[src/rtl/fetch_ctrl.sv]
// fetch_ctrl: IF-stage sequencer for boot, redirect, stall and halt (optional perf counters via FETCH_PERF_CNT_EN)
module fetch_ctrl #(
  parameter int ADDR_W = 16,
  parameter int BOOT_CYCLES = 2
) (
  input  logic              clk,
  input  logic              reset,
  input  logic              stall_req,
  input  logic              branch_taken,
  input  logic [ADDR_W-1:0] branch_target,
  input  logic              halt_req,
  input  logic              resume,
  output logic              pc_src,
  output logic              pc_write_zero,
  output logic [ADDR_W-1:0] dest_pc,
  output logic              if_id_write,
  output logic              if_id_flush,
  output logic              id_ex_flush,
  output logic              fetch_valid,
  output logic              halted
`ifdef FETCH_PERF_CNT_EN
  ,
  output logic [31:0]       stall_cycles,
  output logic [31:0]       redirect_count
`endif
);
  typedef enum logic [1:0] {BOOT, RUN, REDIRECT, HALT} state_t;
  state_t state;
  logic [3:0] cnt;
  logic boot, in_run, br, hl, st, red, hlt;
  // decode the active request; reset overrides state so the reset cycle looks like BOOT
  always_comb begin
    boot   = reset || state == BOOT;
    in_run = !reset && state == RUN;
    red    = !reset && state == REDIRECT;
    hlt    = !reset && state == HALT;
    br     = in_run && branch_taken;
    hl     = in_run && !branch_taken && halt_req;
    st     = in_run && !branch_taken && !halt_req && stall_req;
  end
  // Mealy control outputs
  always_comb begin
    pc_src        = br;
    pc_write_zero = boot || hl || hlt || st;
    dest_pc       = branch_target;
    if_id_write   = !st;
    if_id_flush   = boot || br || red || hl || hlt;
    id_ex_flush   = boot || br || st;
    fetch_valid   = in_run && !br && !hl && !st;
    halted        = hlt;
  end
  // state and boot counter
  always_ff @(posedge clk) begin
    if (reset) begin
      state <= BOOT;
      cnt   <= 4'(BOOT_CYCLES - 1);
    end else begin
      if (state == BOOT) begin
        cnt <= cnt - 4'd1;
        if (cnt == 4'd0) state <= RUN;
      end
      if (br) state <= REDIRECT;
      else if (hl) state <= HALT;
      if (red) state <= RUN;
      if (hlt && resume) state <= REDIRECT;
    end
  end
`ifdef FETCH_PERF_CNT_EN
  // saturating stall-cycle and accepted-redirect counters
  always_ff @(posedge clk) begin
    if (reset) begin
      stall_cycles   <= '0;
      redirect_count <= '0;
    end else begin
      if (st && stall_cycles != '1) stall_cycles <= stall_cycles + 32'd1;
      if (br && redirect_count != '1) redirect_count <= redirect_count + 32'd1;
    end
  end
`endif
endmodule

[config.mk]
export PLATFORM = ihp-sg13g2
export DESIGN_NAME = fetch_ctrl
export DESIGN_NICKNAME = d
export VERILOG_FILES = /design/src/rtl/fetch_ctrl.sv
export SDC_FILE = /design/constraint.sdc
export NUM_CORES = 1
export LEC_CHECK = 0
export BUFFER_PORTS_ARGS = -buffer_cell sg13g2_buf_2
export CORE_AREA = 20 20 83 86
export DETAILED_ROUTE_END_ITERATION = 7
export DIE_AREA = 0 0 103 106
export PLACE_DENSITY_LB_ADDON = 0.3
export SYNTH_ARGS = -nofsm -noshare
export SYNTH_HDL_FRONTEND = slang
export SYNTH_SLANG_ARGS = --single-unit
[constraint.sdc]
create_clock -name clk -period 1.1 [get_ports clk]
set_clock_uncertainty 0.05 [all_clocks]
set_input_delay 0.11 -clock clk [delete_from_list [all_inputs] [get_ports clk]]
set_output_delay 0.11 -clock clk [all_outputs]
set_load 0.05 [all_outputs]
==> run metrics, run 1 <==
CP required 940 ps; worst min path class in2reg; post-route Metal2 wirelength 589 um; Max transition margin 94.7%; TritonCTS clock tree built; fill count 270; Die Width 103 um; Max Freq 0.979 GHz; mapped cell area 791 um^2; Hold-fix buffers, CTS 0; Worst-Margin Slew 132 ps; routability-driven placement congestion ratio 0.528; placed cell count 62; worst hold path depth 2; vias 346; Setup Buffers After CTS 0; largest net degree at the start of global routing 9; DR vias/cell 5.32; Core Area 3770 um^2; final cycle utilization of the critical path 92.9%; min cycle time layout 1020 ps; post-synth top area cell dfrbpq_1; DRC viols 0; DR WL/cell 21.7 um; All-Layer GR Usage 1.93%; DIE HEIGHT 106 um; drt initial violations 18; Initial Utilization 21.0%; Crit path largest cell delay 240 ps; placed instance area 811 um^2; global route total overflow 0; row cnt 16; CP max FO 7; slowest stage cell, crit path dfrbpq_1; initial antenna violation count 0; max-fanout violation count 0; port buffer count 12; DRT Pass-1 Iters 4; Final Max Slew Viols 0; area grow syn2layout 7.11%; DP HPWL 1180 um; CTS max path bufs 2; Final Hold Fails 0; clock sink count 6; area share of the largest cell type after synthesis 37.2%; CP Capture Type output port; routed wire length 1410 um; vias in the first global route 380; H-tree depth 1; Tapcell Cnt 0; Metal4 Wirelength 10 um; worst path cell trace buf_1, nand2b_1, a21o_1, buf_2; antenna fix cells 0; Final Non-Filler Cells 65; Worst Setup Start Kind flip-flop; fin area 847 um^2; top layer in use Metal4; register area share after synthesis 37.2%; first-pass GRT wire length 2170 um; Yosys reg bits 6; post-route setup TNS 0 ps; maxcap violations 0; Worst R2R Path Depth 4; Arr. time, crit path 860 ps; Metal3 wire len 814 um; commonest non-fill, non-tap cell in the layout buf_2; RSZ-0062 raised after global routing false; status complete, no violations; Hold Worst Slack 71.3 ps; cts bufs inserted 3; Yosys cell types 24; post-route ant nets 0; Leakage 185 nW; Mean Syn Cell Area 13.2 um^2; Clk Latency, worst-skew pair 140 ps; I/O pin count 45; YS warnings 1; Mapped Cells 60; share of layout cells above drive strength 1 29.2%; CTS root buffer buf_2; endpoints failing setup 0; kind of critical path reg2out; Synth area leaders dfrbpq_1 (37%), buf_1 (15%), nor2_1 (3.7%); final net count 89; Cell Pwr Density 949 nW/um^2; commonest cells after routing, fill and taps aside buf_2 (16), dfrbpq_1 (6), tiehi (6); peak supply drop 0.00373 V; clock-pin slew on the worst setup and hold paths 40 ps; DIE AREA 10900 um^2
## stage by stage
stage | util (%) | power, mW | setup slack (ps)
2_1_floorplan | - | 0.723 | 33.0
3_3_place_gp | 21.5 | 0.707 | 206
3_5_place_dp | 21.5 | 0.706 | 209
4_1_cts | 22.2 | 0.811 | 43.1
5_1_grt | 22.5 | 0.859 | 11.5
6_report | 22.5 | 0.804 | 78.3
## flip-flops by register name (all words and copies together) (netlist names)
register  cells
cnt           4
state         2
## critical path, delay by kind of cell, from the launching register on
kind,cells,cell delay (ps)
buffers and inverters,2,280
flip-flops,1,240
AO/OA/AOI/OAI,1,110
AND/OR/NAND/NOR,1,90
## synth_stat cells
| library cell | n |
|---|---|
| buf_1 | 16 |
| dfrbpq_1 | 6 |
| nor2_1 | 4 |
| a21oi_1 | 3 |
| nand2b_1 | 3 |
| nor2b_1 | 3 |
| nor3_1 | 3 |
| o21ai_1 | 3 |
| inv_1 | 2 |
| nand2_1 | 2 |
| or3_1 | 2 |
| a21o_1 | 1 |
| a221oi_1 | 1 |
| and2_1 | 1 |
| and3_1 | 1 |
| buf_4 | 1 |
| buf_8 | 1 |
| nand3_1 | 1 |
| nand3b_1 | 1 |
| nor4_1 | 1 |
| or2_1 | 1 |
| or4_1 | 1 |
| tiehi | 1 |
| xor2_1 | 1 |
## logic make-up (layout without fill, tap and decap cells)
family,after synthesis,count (layout),synth area share [%]
DFF,6,6,37.2
buffers and inverters,20,20,20.9
other,1,6,0.917
xor gates and xnor gates,1,1,1.83
AOI/OAI and AO/OA,8,8,10.3
and+or+nand+nor,24,24,28.9
## path summary, 6_finish.rpt
path                   endpoint  slack, ps      from
hold reg to reg          cnt[1]        260    cnt[1]
hold / removal           cnt[3]         70     reset
setup / recovery  pc_write_zero         80  state[0]
setup reg to reg       state[0]        210  state[0]
## area by class of cell
class                           instances  area, um^2  area share, %
Inverter                                2        10.9           1.28
Timing Repair Buffer                   15         132           15.6
Multi-Input combinational cell         33         339           40.0
Tie cell                                6        43.5           5.14
Clock buffer                            3        27.2           3.21
Sequential cell                         6         294           34.7
## repair_timing
| item | CTS | global route |
|---|---|---|
| endpoints found under the setup margin | 0 | 3 |
| gates resized for setup | 0 | 2 |
| hold endpoints to repair | 0 | 0 |
## metal layers
layer / vias up / track usage [%]
Metal4: 0 / 0.184
Metal1: 192 / -
Metal2: 150 / 3.72
Metal3: 4 / 3.79
Metal5: - / 0
## report_power, final
part	internal (mW)	switching, mW	total (mW)
clock	0.0535	0.0480	0.102
combinational	0.118	0.130	0.249
sequential	0.403	0.0501	0.453
Note: power is estimated with default switching activity, not from simulation.
==> run 2, diff against run 1 <==
Settings changed: ABC_AREA from default to 1.
==> run metrics, run 2 <==
mapped cell area 760 um^2; CP Capture Type output port; max-fanout violation count 0; Reg power frac 49.4%; Synth area leaders dfrbpq_1 (39%), buf_1 (15%), nand3_1 (9.5%); DIE HEIGHT 106 um; status complete, no violations; initial antenna violation count 0; reg2reg setup slack 250 ps; Worst Setup Start Kind flip-flop; DRC viols 0; area grow syn2layout 20.5%; Compound-Gate Fraction of Synth Area 4.77%; clock sink count 6; Cell Pwr Density 1050 nW/um^2; antenna fix cells 0; DIE AREA 10900 um^2; port buffer count 12; beginning of the critical path state[0]; Hold Worst Slack 64.5 ps; routed wire length 1450 um; Top Registers cnt: 4 flops, state: 2 flops; Setup WS post-layout 29.0 ps; largest net degree at the start of global routing 6; register area 298 um^2; drt initial violations 14; final cycle utilization of the critical path 97.4%; maxcap violations 0; Worst-Margin Slew 158 ps; worst hold path depth 2; Hold-fix buffers, CTS 0; peak supply drop 0.00508 V; Metal3 wire len 802 um; Tapcell Cnt 0; RR Startpoint state[0]; most numerous cell in the Yosys netlist buf_1; clock-pin slew on the worst setup and hold paths 40 ps; Clock power frac 12.0%; Arr. time, crit path 910 ps; RSZ-0062 raised after global routing true; final core utilization 24.3%; Mapped Cells 65; TritonCTS clock tree built; top layer in use Metal4; I/O pin count 45; CP required 940 ps; CTS root buffer buf_2; Final Hold Fails 0; placed instance area 802 um^2; final net count 98; predominant post-synthesis flop cell dfrbpq_1; Initial Utilization 20.1%; mux share of post-synthesis cell area 0%; Worst R2R Path Depth 5; All-Layer GR Usage 2.04%; Metal4 Wirelength 30 um; Leakage 180 nW; post-route Metal2 wirelength 615 um; Max transition margin 93.7%; area share of the largest cell type after synthesis 38.7%; routability-driven placement congestion ratio 0.550; DR WL/cell 19.3 um; share of layout cells above drive strength 1 28.0%; RR Endpoint cnt[3]; commonest cells after routing, fill and taps aside inv_1 (11), buf_2 (11), nand3_1 (8); Internal 0.649 mW; CP max FO 4; global route total overflow 0; Clk Latency, worst-skew pair 140 ps; post-route setup TNS 0 ps; DP HPWL 1120 um; DR vias/cell 5.15; vias in the first global route 375; fill count 277; H-tree depth 1; Hold Crit Endpoint cnt[1]; Yosys reg bits 6; DRT Pass-1 Iters 4; max FFs per register 4; Final Max Slew Viols 0; register area share after synthesis 38.7%; post-synth top area cell dfrbpq_1; Most flops, register cnt; min cycle time layout 1070 ps; Max Freq 0.934 GHz; Tot Pwr 0.958 mW; Die Width 103 um; Core Area 3770 um^2; P_sw 0.308 mW; YS warnings 1; CTS max path bufs 2; fin area 916 um^2; placed cell count 67; first-pass GRT wire length 2240 um; Logic pwr share 38.6%; cts bufs inserted 3; vias 386; HP Start reset; Final Non-Filler Cells 75; worst min path class in2reg; pre-CTS setup slack 163 ps; largest family of logic cells by synthesized area simple AND/OR/NAND/NOR gates; kind of critical path reg2out; XOR/XNOR Fraction of Synth Area 0%; post-route ant nets 0; endpoints failing setup 0; synthesized-area fraction occupied by and/or/nand/nor cells 31.0%; sw frac 32.2%; row cnt 16; most frequent cells after synthesis buf_1 (16), inv_1 (11), nand3_1 (8); Yosys cell types 15; area of the multi-input gates 276 um^2; Mean Syn Cell Area 11.7 um^2
[run 2: final cells by class]
cell class	instances	share of cell area (%)
multi-input cells	30	30.1
inverters	12	7.72
flip-flops and latches	6	32.5
clock buffers	4	3.76
tie cells	6	4.75
repair buffers	17	21.2
[run 2: worst max path at each step]
stage / endpoint / cells past startpoint
after floorplan: id_ex_flush / 4
after global placement: id_ex_flush / 5
after detailed placement: id_ex_flush / 5
after CTS: id_ex_flush / 5
after global routing: id_ex_flush / 5
final: if_id_write / 5
[run 2: cells by family (layout without fill, tap and decap cells)]
| family | Yosys count | after routing |
|---|---|---|
| buf+inv | 28 | 33 |
| simple gates | 26 | 26 |
| flops | 6 | 6 |
| compound gates | 4 | 4 |
| other cells | 1 | 6 |
[run 2: layer usage]
layer,track usage (%),up-vias
Metal1,-,205
Metal2,4.09,171
Metal3,3.98,10
Metal4,0.0920,0
Metal5,0,-
[run 2: critical path, cell delays in order, from the launching register on]
cell      delay [ps]
dfrbpq_2         210
inv_4             30
nor3_2           120
nand4_1          190
buf_1            120
buf_4            110
[run 2: power groups by stage]
stage	combinational [mW]	sequential (mW)	clock, mW
2_1_floorplan	0.293	0.465	0
3_3_place_gp	0.300	0.477	0
3_5_place_dp	0.299	0.480	0
4_1_cts	0.301	0.476	0.124
5_1_grt	0.408	0.481	0.131
6_report	0.370	0.473	0.115
[run 2: repair_timing]
item | CTS | global route
resized for setup | 0 | 8
setup buffers | 0 | 4
endpoints found under the hold margin | 0 | 0
setup endpoints to repair | 2 | 4
pin swaps | 1 | 3
